`src/rtl/complete_stage_if.sv`:
```
// -----------------------------------------------------------------------------
// complete_stage_if
//   Groups the functional-unit completion handshake and the CDB broadcast
//   lanes of the complete stage into one bundle.
//
//   FU side (one slot per functional unit):
//     fu_valid[k]          completion offered by FU k this cycle
//     fu_tag[k]            destination physical-register tag (0 = no dest)
//     fu_result[k]         result value
//     fu_ready[k]          complete stage can take a completion from FU k
//   CDB side (one slot per broadcast lane):
//     complete_dest_tag[j] tag broadcast on lane j, 0 = lane idle
//     complete_value[j]    value paired with complete_dest_tag[j]
//     complete_num         number of non-idle lanes
//
//   Modports: master = FUs plus CDB consumers, slave = complete stage.
// -----------------------------------------------------------------------------
interface complete_stage_if #(
  parameter int N_FU     = 4,
  parameter int N_WAY    = 2,
  parameter int CDB_BITS = 6,
  parameter int XLEN     = 32
);
  localparam int NUM_W = $clog2(N_WAY) + 1;

  logic [N_FU-1:0]                fu_valid;
  logic [N_FU-1:0][CDB_BITS-1:0]  fu_tag;
  logic [N_FU-1:0][XLEN-1:0]      fu_result;
  logic [N_FU-1:0]                fu_ready;

  logic [N_WAY-1:0][CDB_BITS-1:0] complete_dest_tag;
  logic [N_WAY-1:0][XLEN-1:0]     complete_value;
  logic [NUM_W-1:0]               complete_num;

  modport master (
    output fu_valid, fu_tag, fu_result,
    input  fu_ready, complete_dest_tag, complete_value, complete_num
  );

  modport slave (
    input  fu_valid, fu_tag, fu_result,
    output fu_ready, complete_dest_tag, complete_value, complete_num
  );
endinterface

```
`src/rtl/complete_stage.sv`:
```
// -----------------------------------------------------------------------------
// complete_stage
//   Collects completions from N_FU functional units into small per-FU FIFOs
//   and broadcasts up to N_WAY of them per cycle on the common data bus.
//   A round-robin arbiter picks which non-empty FIFOs pop each cycle; the
//   picked heads are packed into the lowest lanes and registered.
//
//   Ports:
//     clock        rising-edge clock for all state
//     reset        synchronous, active-high; beats take_branch and traffic
//     take_branch  mispredict flush: empties FIFOs, idles the lanes
//     bus          complete_stage_if.slave (FU handshake + CDB lanes)
//
//   Latency: pushed at edge t, eligible for grant in the next cycle, visible
//   on the lanes after edge t+1.
// -----------------------------------------------------------------------------
module complete_stage #(
  parameter int N_FU     = 4,
  parameter int N_WAY    = 2,
  parameter int CDB_BITS = 6,
  parameter int XLEN     = 32
) (
  input  logic              clock,
  input  logic              reset,
  input  logic              take_branch,
  complete_stage_if.slave   bus
);

  // Two entries per FU; head/tail are single toggling bits because of this.
  localparam int FIFO_DEPTH = 2;
  localparam int PTR_W      = (N_FU > 1) ? $clog2(N_FU) : 1;
  localparam int NUM_W      = $clog2(N_WAY) + 1;

  // ---------------------------------------------------------------------------
  // State
  // ---------------------------------------------------------------------------
  logic [CDB_BITS-1:0]            r_tag   [N_FU][FIFO_DEPTH];
  logic [XLEN-1:0]                r_res   [N_FU][FIFO_DEPTH];
  logic [N_FU-1:0]                r_head;
  logic [N_FU-1:0]                r_tail;
  logic [1:0]                     r_count [N_FU];
  logic [PTR_W-1:0]               r_rr_ptr;

  logic [N_WAY-1:0][CDB_BITS-1:0] r_out_tag;
  logic [N_WAY-1:0][XLEN-1:0]     r_out_val;
  logic [NUM_W-1:0]               r_out_num;

  // ---------------------------------------------------------------------------
  // Combinational signals
  // ---------------------------------------------------------------------------
  logic [N_FU-1:0]                w_ready;
  logic [N_FU-1:0]                w_push;
  logic [N_FU-1:0]                w_grant;
  logic [N_WAY-1:0][CDB_BITS-1:0] w_lane_tag;
  logic [N_WAY-1:0][XLEN-1:0]     w_lane_val;
  logic [NUM_W-1:0]               w_num;
  logic [PTR_W-1:0]               w_rr_next;
  logic [N_WAY-1:0]               w_lane_busy;

  // (base + off) mod N_FU, used to walk the FUs starting at the RR pointer.
  function automatic logic [PTR_W-1:0] wrap_idx(input logic [PTR_W-1:0] base,
                                                input int unsigned     off);
    int unsigned s;
    s = {{(32-PTR_W){1'b0}}, base} + off;
    return PTR_W'(s % N_FU);
  endfunction

  // Ready is taken from the registered count only: a full FIFO stays not-ready
  // even in a cycle where it is being popped, which keeps fu_ready free of any
  // path through the arbiter.
  // Tag 0 means "no destination": the handshake completes but nothing is
  // stored. Flush and reset discard whatever is offered in their cycle.
  // NOTE: every signal assigned in always_comb gets a default at the top of
  // the block; a path that leaves one unassigned would infer a latch.
  always_comb begin
    w_ready = '0;
    w_push  = '0;
    for (int k = 0; k < N_FU; k++) begin
      w_ready[k] = (r_count[k] < 2'(FIFO_DEPTH));
      w_push[k]  = bus.fu_valid[k] && w_ready[k] && (bus.fu_tag[k] != '0)
                   && !take_branch && !reset;
    end
  end

  // ---------------------------------------------------------------------------
  // Round-robin arbiter: walk from r_rr_ptr upward (mod N_FU), grant the first
  // N_WAY non-empty FIFOs and pack their heads into lanes 0.. in grant order.
  // Each FIFO is visited once per walk, so it is granted at most once.
  // ---------------------------------------------------------------------------
  always_comb begin : arbiter
    int               n;
    logic [PTR_W-1:0] idx;
    w_grant    = '0;
    w_lane_tag = '0;
    w_lane_val = '0;
    w_num      = '0;
    w_rr_next  = r_rr_ptr;
    n          = 0;
    idx        = '0;
    for (int unsigned i = 0; i < N_FU; i++) begin
      idx = wrap_idx(r_rr_ptr, i);
      if (r_count[idx] != 2'd0 && n < N_WAY) begin
        w_grant[idx] = 1'b1;
        for (int j = 0; j < N_WAY; j++) begin
          if (j == n) begin
            w_lane_tag[j] = r_tag[idx][r_head[idx]];
            w_lane_val[j] = r_res[idx][r_head[idx]];
          end
        end
        n = n + 1;
        // Pointer lands just past the last FIFO served this cycle.
        w_rr_next = wrap_idx(idx, 1);
      end
    end
    w_num = NUM_W'(n);
  end

  // ---------------------------------------------------------------------------
  // FIFO control, RR pointer and output lanes. Reset and flush clear the same
  // state; reset additionally wins because pushes are already gated by it.
  // Grants computed in a flush cycle are dropped because the lanes load zero.
  // NOTE: sequential state is written with non-blocking assignments so every
  // register samples the pre-edge values regardless of statement order.
  // ---------------------------------------------------------------------------
  always_ff @(posedge clock) begin
    if (reset || take_branch) begin
      for (int k = 0; k < N_FU; k++) begin
        r_count[k] <= '0;
      end
      r_head    <= '0;
      r_tail    <= '0;
      r_rr_ptr  <= '0;
      r_out_tag <= '0;
      r_out_val <= '0;
      r_out_num <= '0;
    end else begin
      for (int k = 0; k < N_FU; k++) begin
        if (w_push[k])  r_tail[k] <= ~r_tail[k];
        if (w_grant[k]) r_head[k] <= ~r_head[k];
        // Push and pop together leave the occupancy unchanged.
        unique case ({w_push[k], w_grant[k]})
          2'b10:   r_count[k] <= r_count[k] + 2'd1;
          2'b01:   r_count[k] <= r_count[k] - 2'd1;
          default: r_count[k] <= r_count[k];
        endcase
      end
      r_rr_ptr  <= w_rr_next;
      r_out_tag <= w_lane_tag;
      r_out_val <= w_lane_val;
      r_out_num <= w_num;
    end
  end

  // FIFO payload storage.
  // NOTE: the payload array has no reset; the counts alone decide which slots
  // are live, so stale contents are never read and the RAM stays reset-free.
  always_ff @(posedge clock) begin
    for (int k = 0; k < N_FU; k++) begin
      if (w_push[k]) begin
        r_tag[k][r_tail[k]] <= bus.fu_tag[k];
        r_res[k][r_tail[k]] <= bus.fu_result[k];
      end
    end
  end

  // ---------------------------------------------------------------------------
  // Outputs: lanes come straight from registers.
  // ---------------------------------------------------------------------------
  assign bus.fu_ready          = w_ready;
  assign bus.complete_dest_tag = r_out_tag;
  assign bus.complete_value    = r_out_val;
  assign bus.complete_num      = r_out_num;

  // ---------------------------------------------------------------------------
  // Structural invariants
  // ---------------------------------------------------------------------------
  always_comb begin
    w_lane_busy = '0;
    for (int j = 0; j < N_WAY; j++) begin
      w_lane_busy[j] = (r_out_tag[j] != '0);
    end
  end

  // Stored tags are never 0, so busy lanes and the lane count must agree.
  a_num_matches_lanes: assert property (@(posedge clock) disable iff (reset)
    r_out_num == NUM_W'($countones(w_lane_busy)));

  for (genvar k = 0; k < N_FU; k++) begin : g_fifo_chk
    a_count_bound: assert property (@(posedge clock) disable iff (reset)
      r_count[k] <= 2'(FIFO_DEPTH));
  end

endmodule

```
`src/flat_wrapper.sv`:
```
// flat-port wrapper written by rule: the top's interface ports become plain ports
module complete_stage_flat 
#(
  parameter int N_FU     = 4,
  parameter int N_WAY    = 2,
  parameter int CDB_BITS = 6,
  parameter int XLEN     = 32
)
  (clock, reset, take_branch, bus_fu_valid, bus_fu_tag, bus_fu_result, bus_fu_ready, bus_complete_dest_tag, bus_complete_value, bus_complete_num);
  complete_stage_if #(.N_FU(N_FU), .N_WAY(N_WAY), .CDB_BITS(CDB_BITS), .XLEN(XLEN)) bus_i ();
  input  logic clock;
  input  logic reset;
  input  logic take_branch;
  input wire logic [$bits(bus_i.fu_valid)-1:0] bus_fu_valid;
  input wire logic [$bits(bus_i.fu_tag)-1:0] bus_fu_tag;
  input wire logic [$bits(bus_i.fu_result)-1:0] bus_fu_result;
  output wire logic [$bits(bus_i.fu_ready)-1:0] bus_fu_ready;
  output wire logic [$bits(bus_i.complete_dest_tag)-1:0] bus_complete_dest_tag;
  output wire logic [$bits(bus_i.complete_value)-1:0] bus_complete_value;
  output wire logic [$bits(bus_i.complete_num)-1:0] bus_complete_num;
  assign bus_i.fu_valid = bus_fu_valid;
  assign bus_i.fu_tag = bus_fu_tag;
  assign bus_i.fu_result = bus_fu_result;
  assign bus_fu_ready = bus_i.fu_ready;
  assign bus_complete_dest_tag = bus_i.complete_dest_tag;
  assign bus_complete_value = bus_i.complete_value;
  assign bus_complete_num = bus_i.complete_num;
  complete_stage #(.N_FU(N_FU), .N_WAY(N_WAY), .CDB_BITS(CDB_BITS), .XLEN(XLEN)) u_core (.clock(clock), .reset(reset), .take_branch(take_branch), .bus(bus_i));
endmodule
```
`config.mk`:
```
export PLATFORM = asap7
export DESIGN_NAME = complete_stage_flat
export DESIGN_NICKNAME = d
export VERILOG_FILES = /design/src/rtl/complete_stage_if.sv /design/src/rtl/complete_stage.sv /design/src/flat_wrapper.sv
export SDC_FILE = /design/constraint.sdc
export NUM_CORES = 1
export LEC_CHECK = 0
export BUFFER_PORTS_ARGS = -buffer_cell BUFx2_ASAP7_75t_R
export CORE_UTILIZATION = 40
export CORNER = BC
export CTS_CLUSTER_DIAMETER = 50
export DETAILED_ROUTE_END_ITERATION = 16
export GPL_TIMING_DRIVEN = 0
export HOLD_SLACK_MARGIN = 5.0
export PLACE_DENSITY = 0.66
export SETUP_SLACK_MARGIN = 50.0
export SYNTH_ARGS = -nofsm -noshare
export SYNTH_HDL_FRONTEND = slang
export SYNTH_SLANG_ARGS = --single-unit
```
`constraint.sdc`:
```
# times in ps, capacitances in fF
create_clock -name clock -period 340 [get_ports clock]
set_input_delay 68 -clock clock [delete_from_list [all_inputs] [get_ports clock]]
set_output_delay 68 -clock clock [all_outputs]
set_load 1 [all_outputs]
```
==> results.md, run 1 <==
Clock network:
- The master cell of the clock root buffer is BUFx8_ASAP7_75t_R.
- The number of sinks handled by clock tree synthesis is 402.
- The longest clock path from root to sink contains 3 buffers.
- Clock tree synthesis inserted a total of 23 buffers.
- The clock tree from TritonCTS is done.
- The total number of H-tree levels is 1.
- The clock transition time at the flip-flop clock pins of the worst setup and hold paths is 15 ps.
- The clock insertion delay at the later pin of the skew report is 75 ps.

Pwr:
- The switching part of the total is 40.3%.
- The internal power is between 7 and 8 mW.
- The power per cell area is between 20000 and 30000 nW/um2.
- The analysis attributes to net switching a power of around 5.2 mW.
- The static leakage power is 318 nW.
- The worst IR drop on VDD is 8480 uV.
- Combinational cells account for 63.2% of the total power.
- The post-route total power is 13.0 mW.
- The clock group share of total power is around 11%.
- The share of power burned in registers is 25.8%.

Route:
- In this run the remaining antenna-violating nets after routing total 0.
- For this run, design rule violations remaining after detail routing come to 0.
- In the routed layout, each cell is associated on average with a via count of 9.14.
- The wire length after detailed routing is 17.2 mm.
- After detailed routing, the M3 layer carries approximately 7.4 mm of wire.
- For this run, the detailed router's first-pass iteration total came to 5.
- The total routed wire length on the M2 layer is 5.45 mm.
- The routed design uses 3.14 mm of M4 wire.
- Dividing the detail-routed wire length by the instance count gives around 4 um.
- The total vias in the final route is 40000.
- The top routing layer in use is M7.
- The number of violations reported at the end of detailed-routing iteration 0 is 1400.

STA:
- The number of slew-limit violations in the final report came to 0.
- The final critical-path share of the clock period is about 88%.
- Setup repair after global routing could not meet its margin everywhere.
- The setup violation total in the final timing report is 0.
- The minimum clock period after layout is between 200 and 300 ps.
- At the pin with the least slew margin, the transition time is between 100 and 150 ps.
- Timing would allow up to ~3300 MHz.
- The final hold violation count is 0.
- Across the routed clock network, the largest skew measured is slightly below 9 ps.
- The worst hold slack is 10.2 ps.
- The post-layout worst setup margin is 41.5 ps.
- Measured against its own limit, the worst slew margin works out to 67.6%.
- Setup total negative slack on the finished layout was measured at 0 ps.

Cells and area:
- The area growth from synthesis to layout is 13.7%.
- The finished layout holds about 4400 standard cells, fillers aside.
- The net count reported at finish is 4226.
- Once layout is complete, the utilization of the core stands at 45.9%.
- The summed area of non-filler cells in the final layout is 459 um2.
- The layout has 5539 filler cells.
- The repair_antennas step left the layout with diodes totalling 0.
- Cells with a size suffix above 1 make up 40.3% of the layout.

Outcome:
- The run finished with clean final reports.

Yosys:
- The adder and majority gate portion of the synthesized area is less than 1%.
- After synthesis the cells add up to between 400 and 500 um2.
- The library cell with the highest instance count after synthesis is OA211x2_ASAP7_75t_R.
- The number of library cell types mapped by synthesis is 35.
- When the netlist entered floorplanning its net count stood at ~3800.
- Sequential elements use 29.0% of the synthesized area.
- The Yosys warning count is 1.
- The leading register cell type out of synthesis is DFFHQNx1_ASAP7_75t_R.
- The area share of the largest cell type after synthesis is 29.0%.
- The main combinational cell family by area after synthesis is compound AO/OA/AOI/OAI gates.
- After Yosys synthesis, and, or, nand and nor cells account for 22.3% of the synthesized area.
- The fraction of the mapped netlist area in compound gates is 37.2%.
- Of all flip-flops after synthesis, the portion carrying an async set or reset was 0%.
- By area the synthesized netlist is led by DFFHQNx1_ASAP7_75t_R, OA211x2_ASAP7_75t_R, AO21x1_ASAP7_75t_R.
- In the synthesized netlist, the cells that appear most often are OA211x2_ASAP7_75t_R, AO21x1_ASAP7_75t_R, DFFHQNx1_ASAP7_75t_R.
- Summed over all instances, the cell type with the most area after synthesis is DFFHQNx1_ASAP7_75t_R.
- The synthesized design contains 402 register bits.
- The number of standard cells after synthesis is 3635.
- The xor-xnor portion of the synthesized cell area is 0.560%.
- The average instance area after synthesis is about 0.11 um2.

Placed design:
- The total placed cells including tap cells is roughly 4200.
- The HPWL after detailed placement is 12.6 mm.
- The final weighted congestion of routability-driven global placement is 0.702.
- Once placement finished, the instance area stood at 430 um2.
- Input and output buffers added on the ports amount to between 200 and 250.
- Before CTS, the worst setup slack after placement is 5.03 ps.

Floorplanning:
- The area of the die is 1140 um2.
- After floorplanning, the core was sized to cover about 1000 um2.
- The total I/O pin count is roughly 240.
- The starting density of the core is 40.3%.
- The die is 33.8 um tall.
- The die is 33.8 um wide.
- The floorplan has 117 rows.

Hold path:
- The worst hold path terminates at u_core.r_tag[1][10].
- In this run the worst hold path is classified as in -> reg.
- The cell depth of the worst min-delay path is 2.
- The worst hold path begins at bus_fu_tag[10].

Critical path:
- The critical path endpoint category is a register.
- For the worst flop-to-flop path, the logic depth is 9.
- The register-to-register path setup slack is around 41 ps.
- The critical path is of the reg -> reg type.
- The worst path required time is 403 ps.
- The data arrival time at the worst-slack endpoint is 362 ps.
- STA classifies the critical path startpoint as a register.
- The worst register-to-register path ends at u_core.r_count[2][1].
- The start point of the critical path is u_core.r_rr_ptr[1].
- The startpoint of the lowest-slack register-to-register path is u_core.r_rr_ptr[1].
- The top fanout value on the critical path is 10.

Global routing:
- The largest net degree at the start of global routing is 25.
- The via count of the first global-routing pass is 33600.
- The residual overflow from global routing is 0.
- The global-route wire length before repair is 22.8 mm.
- The global-route usage over all layers is between 10% and 20%.

Job:
- The tool flagged a number of max-cap violations equal to 0.
worst max-delay path: stages (launching register included):
cell and delay, ps:
DFFHQNx1_ASAP7_75t_R 44, BUFx2_ASAP7_75t_R 27, BUFx3_ASAP7_75t_R 25, BUFx3_ASAP7_75t_R 26
BUFx3_ASAP7_75t_R 26, BUFx3_ASAP7_75t_R 25, BUFx4f_ASAP7_75t_R 25, OA21x2_ASAP7_75t_R 28
AND4x1_ASAP7_75t_R 25, OA31x2_ASAP7_75t_R 20
area by class of cell:
type | count | area, um2 | area share (%)
clock inverters | 7 | 1.37 | 0.298
flip-flops and latches | 402 | 117 | 25.5
plain buffers | 358 | 32.6 | 7.10
multi-input cells | 2477 | 243 | 52.9
clock buffers | 34 | 8.88 | 1.93
well taps | 293 | 8.54 | 1.86
inverters | 399 | 17.5 | 3.81
repair buffers | 406 | 30.4 | 6.61
state kept, by name (all words and copies together), names as in the netlist, named ones only:
name,cells
u_core.r_count,8
u_core.r_tail,4
u_core.r_head,4
u_core.r_res,256
u_core.bus.complete_dest_tag,12
u_core.bus.complete_num,2
u_core.bus.complete_value,64
u_core.r_tag,48
u_core.r_rr_ptr,2
worst max path at each step:
stage                     slack [ps]                   end  cells past startpoint
after floorplan                   51  u_core.r_count[1][1]                     11
after global placement             6  u_core.r_count[1][1]                     11
after detailed placement           5  u_core.r_count[1][1]                     11
after CTS                         45  u_core.r_count[1][1]                     11
after global routing              41  u_core.r_count[1][0]                     12
final                             41  u_core.r_count[2][1]                      9
routing by layer:
metal	up-vias	track usage (%)
M6	24	0.547
M4	831	8.20
M1	13600	-
M2	20800	37.4
M3	4658	31.5
M5	87	6.17
M7	-	0.266
power groups by stage:
stage	sequential (mW)	clock, mW	combinational [mW]
after CTS	3.33	1.44	7.72
after floorplan	3.26	0	6.38
after detailed placement	3.38	0	7.56
after global routing	3.36	1.48	8.29
after global placement	3.38	0	7.52
final	3.34	1.43	8.18
cell usage in the layout, fill, tap and decap left out, drive strengths merged, types with 3 or more instances in the layout:
| cell | synthesis | final |
|---|---|---|
| XNOR2 | 13 | 13 |
| AND3 | 16 | 16 |
| OR2 | 6 | 6 |
| OAI21 | 4 | 4 |
| AOI21 | 6 | 6 |
| DFFHQN | 402 | 402 |
| AND5 | 3 | 3 |
| OR3 | 308 | 308 |
| OR4 | 13 | 13 |
| AO21 | 568 | 568 |
| CKINVDC | 0 | 3 |
| NOR2 | 348 | 349 |
| OA21 | 206 | 206 |
| AO32 | 37 | 37 |
| AO221 | 33 | 33 |
| INV | 399 | 403 |
| OA211 | 576 | 576 |
| NAND2 | 286 | 286 |
| BUF | 358 | 798 |
| AND2 | 28 | 28 |
| AND4 | 8 | 8 |
| AOI211 | 4 | 4 |
| NOR3 | 5 | 5 |
repair_timing:
item | CTS | global route
setup buffers | 7 | 12
hold endpoints to repair | 276 | 0
pin swaps | 7 | 11
resized for setup | 121 | 140
setup endpoints to repair | 91 | 89
hold buffers | 139 | 0
cloned | 3 | 6
cells by family (layout without fill, tap and decap cells):
| logic type | after synthesis | count (layout) |
|---|---|---|
| adders and majority gates | 1 | 1 |
| and+or+nand+nor | 1021 | 1022 |
| DFF | 402 | 402 |
| AOI/OAI and AO/OA | 1440 | 1440 |
| buffers and inverters | 757 | 1204 |
| xor gates and xnor gates | 14 | 14 |
Power figures use the tool's default switching activity.
==> run 2, diff against run 1 <==
Settings changed: PLACE_DENSITY 0.66 to 0.62.
==> results.md, run 2 (synthesis results as in run 1) <==
Clock network:
- In this run the clock root is driven by a BUFx8_ASAP7_75t_R.
- Clock-pin slew was measured on the worst setup and hold paths at 17 ps.
- The number of buffers created by CTS is 23.
- CTS saw between 400 and 500 sinks.
- In this run the deepest clock path goes through 3 buffers.
- For the worst-skew pair, the clock arrives at the later sink with an insertion delay of ~80 ps.
- The clock tree from TritonCTS is done.
- The total number of H-tree levels is 1.

Floorplanning:
- The number of cell rows is ~120.
- 241 I/O pins were placed.
- In this run the standard cell core region covers 1000 um2.
- The area of the die is between 1000 and 1500 um2.
- The floorplan step set the die height to 33.8 um.
- The die width is 33.8 um.
- For this configuration, the core starts out at a cell density of between 40% and 50%.

Route:
- Detailed routing inserted a total of ~40000 vias.
- After detailed routing, the number of remaining DRC violations is 0.
- After detailed routing, the M4 layer carries 3.04 mm of wire.
- The total routed wire length on the M2 layer is 5.84 mm.
- Before antenna repair, the detailed router went through 5 iterations.
- After detailed routing, the number of vias per cell comes to 9.09.
- After the first detailed-routing iteration, the DRC count stood at 1392.
- The M3 routed wirelength is 7.76 mm.
- In this run the remaining antenna-violating nets after routing total 0.
- The wire length after detailed routing is 17.6 mm.
- After detailed routing, the average wire length per cell comes to 4.01 um.

STA:
- The number of slew-limit violations in the final report came to 0.
- Measured against its own limit, the worst slew margin works out to 70.6%.
- Clock skew on the completed layout was measured at 10.5 ps.
- The post-layout worst setup margin is between 30 and 40 ps.
- The worst-margin pin slew is 94.2 ps.
- The minimum clock period after layout is 303 ps.
- Dividing the final minimum period by the clock period gives 89.1%.
- The setup violation total in the final timing report is 0.
- The final hold violation count was 0.
- Setup repair after global routing could not meet its margin everywhere.
- The worst hold slack is roughly 10 ps.
- After routing, the total negative slack on setup checks comes to 0 ps.
- For this run, the top clock speed supported by timing is 3300 MHz.

Pwr:
- The worst IR drop on VDD is 8950 uV.
- The design draws 13.2 mW.
- The power per cell area is 28500 nW/um2.
- The static leakage power is 322 nW.

Critical path:
- The startpoint identified for the worst register-to-register timing path is u_core.r_rr_ptr[0].
- The data arrival time at the worst-slack endpoint is ~370 ps.
- The critical path is of the reg -> reg type.
- The top fanout value on the critical path is 11.
- The start point of the critical path is u_core.r_rr_ptr[0].
- The worst path required time is 409 ps.
- The critical path endpoint category is a register.
- The kind of start point of the critical path is a register.

Placed design:
- Summed over all nets, the half-perimeter wirelength after detailed placement is 12.8 mm.
- The final weighted congestion of routability-driven global placement is 0.702.
- Once placement completed, the tool counted placed cells totaling about 4200.
- Summing all placed instances gives a cell area of 430 um2.
- The number of buffers added on ports is 240.
- The worst-case setup slack after placement is 3.72 ps.

Cells and area:
- The summed area of non-filler cells in the final layout is roughly 460 um2.
- The number of diodes added for antenna fixing is 0.
- The post-route netlist has between 40 and 50% of its cells at a drive strength greater than 1.
- Relative to the synthesized area, the layout overhead comes to 14.5%.
- At the end of the flow the core is filled with cells to 46.2%.
- The net count reported at finish is between 4000 and 5000.
- The flip-flop count of the largest register after layout is 256.
- In the layout the commonest cells are BUFx2_ASAP7_75t_R, OA211x2_ASAP7_75t_R, AO21x1_ASAP7_75t_R.
- Leaving out fill and tap cells, the most frequent cell in the layout is BUFx2_ASAP7_75t_R.
- The count of cells in the finished layout, fillers not included, comes to 4391.

Global routing:
- The via count of the first global-routing pass is 33300.
- In the global route stage, M4 resource usage came out at 8.13%.
- For this run, global-route usage on M3 was measured as 33.1%.
- After global routing, the most crowded layer is M2.
- The global-route usage over all layers is 17.4%.
- The global-route wire length before repair is 23.1 mm.
- Entering global routing, the biggest net connects 25 pins.
- The residual overflow from global routing is 0.
- For this run, global-route usage on M2 was measured as 38.4%.

Job:
- The count of maximum capacitance violations is 0.

Outcome:
- The flow ran to the end, and the final reports show no timing, DRC or antenna violations.

Hold path:
- The worst hold path class is in -> reg.
- The beginning of the worst hold path is bus_fu_tag[22].
[run 2: changes by cell type in the layout (fill, tap and decap cells not counted), sizes merged]
cell	delta
BUF	+15
NOR2	-1
CKINVDC	-2
INV	+3
[run 2: where the power goes]
| group | internal (mW) | total (mW) | leakage [nW] | switching, mW |
|---|---|---|---|---|
| combinational | 4.41 | 8.38 | 252 | 3.97 |
| clock | 0.763 | 1.47 | 9.59 | 0.704 |
| sequential | 2.71 | 3.34 | 60.5 | 0.633 |
[run 2: layout make-up]
cell class                 count  area (um2)
inverter                     399        17.5
clock inverter                 8        1.08
timing repair buffer         424        32.3
tap                          293        8.54
sequential                   402         117
buffer                       358        33.8
clock buffer                  31        8.91
multi-input combinational   2476         243
fill                        5624         539
[run 2: layer usage]
metal / part of all wire [%] / up-vias
M3: 44 / 4391
M7: 0.10 / -
M6: 0.13 / 9
M1: - / 13600
M5: 5.2 / 42
M2: 33 / 21100
M4: 17 / 729
[run 2: critical path, cell delays in order (launching register included)]
cell	delay, ps
DFFHQNx2_ASAP7_75t_R	48
BUFx3_ASAP7_75t_R	17
NAND2x1_ASAP7_75t_R	7
OA211x2_ASAP7_75t_R	31
BUFx6f_ASAP7_75t_R	19
BUFx4f_ASAP7_75t_R	20
BUFx4f_ASAP7_75t_R	24
OA21x2_ASAP7_75t_R	20
AO21x1_ASAP7_75t_R	16
AO21x1_ASAP7_75t_R	15
OA211x2_ASAP7_75t_R	22
OR3x1_ASAP7_75t_R	20
OA211x2_ASAP7_75t_R	28
[run 2: final timing paths]
| kind | endpoint | slack, ps | cells past startpoint |
|---|---|---|---|
| max | u_core.bus.complete_dest_tag[3] | 37 | 12 |
| min | u_core.r_tag[3][4] | 10 | 2 |
| min reg2reg | u_core.r_count[3][1] | 44 | 1 |
| max reg2reg | u_core.bus.complete_dest_tag[3] | 37 | 12 |
[run 2: timing repair]
| item | in CTS | in global routing |
|---|---|---|
| pin swaps | 7 | 14 |
| cloned | 2 | 8 |
| hold buffers | 138 | 4 |
| gates resized for setup | 169 | 149 |
| endpoints found under the hold margin | 267 | 6 |
| setup buffers | 12 | 20 |
| endpoints found under the setup margin | 91 | 96 |
==> run 3, diff against run 2 <==
Settings changed: PLACE_DENSITY 0.62 to default.
==> results.md, run 3 (synthesis results as in run 1) <==
Floorplanning:
- In this run the count of I/O pins placed on the die edge is about 240.
- The die is 33.8 um wide.
- The area of the die is about 1100 um2.
- The initial utilization of the core area, before any placement, comes to 40.3%.
- The y dimension of the die is 33.8 um.
- The number of cell rows is 117.
- The core footprint is 1000 um2.

Placed design:
- The total placed cells including tap cells is 4168.
- During placement, the flow inserted port buffers numbering 240.
- Before CTS, the worst setup slack after placement is 3.70 ps.
- The final weighted congestion of routability-driven global placement is 0.689.
- The placed instance area is roughly 430 um2.
- The HPWL after detailed placement is ~13 mm.

Critical path:
- The critical path endpoint category is a register.
- The worst setup path is launched from a register.
- The worst setup path endpoint is u_core.bus.complete_dest_tag[6].
- The startpoint of the lowest-slack register-to-register path is u_core.r_rr_ptr[0].
- STA puts the critical path data required time at ~410 ps.
- The endpoint of the worst-slack reg-to-reg timing path is u_core.bus.complete_dest_tag[6].
- The top fanout value on the critical path is 8.
- In this run the register-to-register setup slack is 36 ps.
- The worst-case reg-to-reg path depth is 13.
- The most critical setup path has its startpoint at u_core.r_rr_ptr[0].
- The critical path start-end classification is reg -> reg.
- At the worst endpoint, the arrival time is 369 ps.

Route:
- The routed layout has approximately 40000 vias.
- The post-route DRC violation count is 0.
- The detailed-route vias per instance is slightly above 9.
- The first routing iteration left 1321 violations.
- The post-detailed-route wirelength per cell is 4.01 um.
- For this run, the detailed router's first-pass iteration total came to 7.
- The post-route antenna net violation count is 0.
- After detailed routing, the total wire length is 17.8 mm.

Cells and area:
- The fill cell instance count of the final layout is 5726.
- The fraction of the core area covered by cells at the end of the flow is 46.8%.
- The finished layout holds 4437 standard cells, fillers aside.
- The top cell types in the final layout, fill and taps aside, are BUFx2_ASAP7_75t_R, OA211x2_ASAP7_75t_R, AO21x1_ASAP7_75t_R.
- The register with the most flip-flops in the layout has between 200 and 300 of them.
- The repair_antennas step left the layout with diodes totalling 0.
- For this run, the post-layout net count is 4285.
- The area growth from synthesis to layout is 16.2%.
- The leading cell type in the layout, fill and taps excluded is BUFx2_ASAP7_75t_R.
- The fraction of final layout cells sized beyond drive strength 1 is 41.4%.
- The summed area of non-filler cells in the final layout is 469 um2.

STA:
- In this run the tightest slew margin relative to its limit is 71.4%.
- Summed over all failing endpoints, the final setup total negative slack is 0 ps.
- The setup violation total in the final timing report is 0.
- The minimum clock period after layout is between 300 and 400 ps.
- Derived from the worst setup path, the maximum achievable clock frequency is between 3000 and 4000 MHz.
- Setup slack closes at around 36 ps.
- Hold is met by 8.64 ps.
- The number of slew-limit violations in the final report is 0.
- Setup repair after global routing could not meet its margin everywhere.
- The final hold violation count came to 0.
- The worst-margin pin slew is 91.6 ps.
- The worst clock skew is between 10 and 15 ps.
- The final critical-path share of the clock period is between 80% and 90%.

Clock network:
- The later pin in the worst-skew pair is clocked with a latency of 84 ps.
- The worst-case clock buffer depth is 3.
- The number of sinks handled by clock tree synthesis is 402.
- The clock transition time at the flip-flop clock pins of the worst setup and hold paths is approximately 18 ps.
- Clock tree synthesis selected as its root buffer the cell BUFx8_ASAP7_75t_R.
- The clock tree from TritonCTS is done.
- In this run the number of H-tree levels came out at 1.
- The number of buffers created by CTS is 24.

Pwr:
- VDD sags by at most 10100 uV.
- The post-route total power is 13.3 mW.
- In this run the power density over the cells is 28400 nW/um2.
- The analysis attributes to cell leakage a power of 330 nW.

Global routing:
- The largest net degree at the start of global routing is 28.
- The global-route wire length before repair is 23.5 mm.
- The via count of the first global-routing pass is 33800.
- For this run the aggregate overflow at the end of global routing stands at 0.
- The global-route usage over all layers is 17.6%.

Hold path:
- The path class of the tightest hold or removal check is in -> reg.

Outcome:
- The flow ran to the end, and the final reports show no timing, DRC or antenna violations.

Job:
- Max-cap violations in this run came to 0.
-- run 3: where the power goes --
group	leakage (nW)	internal (mW)	total [mW]	switching, mW
clock network	11.3	0.873	1.63	0.759
logic	258	4.40	8.36	3.97
registers	60.6	2.71	3.34	0.633
total	330	7.98	13.3	5.36
-- run 3: how the worst min path moves through the flow --
stage,startpoint,end,slack (ps),cells after the start
6_report,bus_fu_result[51],u_core.r_res[1][19],9,2
2_1_floorplan,u_core.r_count[3][0],u_core.r_count[3][1],41,1
4_1_cts,bus_fu_result[7],u_core.r_res[0][7],5,3
5_1_grt,bus_fu_result[48],u_core.r_res[1][16],6,2
3_3_place_gp,u_core.r_count[3][0],u_core.r_count[3][1],43,1
3_5_place_dp,u_core.r_count[3][0],u_core.r_count[3][1],43,1
-- run 3: cell type report --
cell class	instances	area (um2)	area share [%]
timing repair buffer	465	35.2	7.50
clock buffer	31	9.80	2.09
multi-input combinational	2476	243	51.8
clock inverter	13	2.87	0.612
sequential	402	117	25.0
inverter	399	17.5	3.73
tap	293	8.54	1.82
buffer	358	34.9	7.44
-- run 3: metal layers --
metal	wire length [um]	GRT usage [%]	up-vias
M4	3170	8.90	637
M1	-	-	13700
M6	27	0	4
M2	5890	39.0	21400
M5	764	4.85	40
M3	7910	33.9	4433
M7	8	0	-
-- run 3: worst max-delay path, stage by stage, from the launching register on --
cell,delay (ps)
DFFHQNx2_ASAP7_75t_R,51
BUFx6f_ASAP7_75t_R,20
BUFx12f_ASAP7_75t_R,14
AO21x1_ASAP7_75t_R,19
OA211x2_ASAP7_75t_R,27
AO21x1_ASAP7_75t_R,18
BUFx6f_ASAP7_75t_R,14
AOI211x1_ASAP7_75t_R,19
OA21x2_ASAP7_75t_R,28
BUFx6f_ASAP7_75t_R,18
BUFx12f_ASAP7_75t_R,15
BUFx6f_ASAP7_75t_R,13
AO21x1_ASAP7_75t_R,13
AND2x2_ASAP7_75t_R,17
-- run 3: repair_timing --
action / CTS / global route
hold buffers: 170 / 3
endpoints found under the hold margin: 273 / 6
gates cloned: 3 / 4
setup buffers: 17 / 28
pin swaps: 7 / 20
resized for setup: 159 / 181
endpoints found under the setup margin: 91 / 96
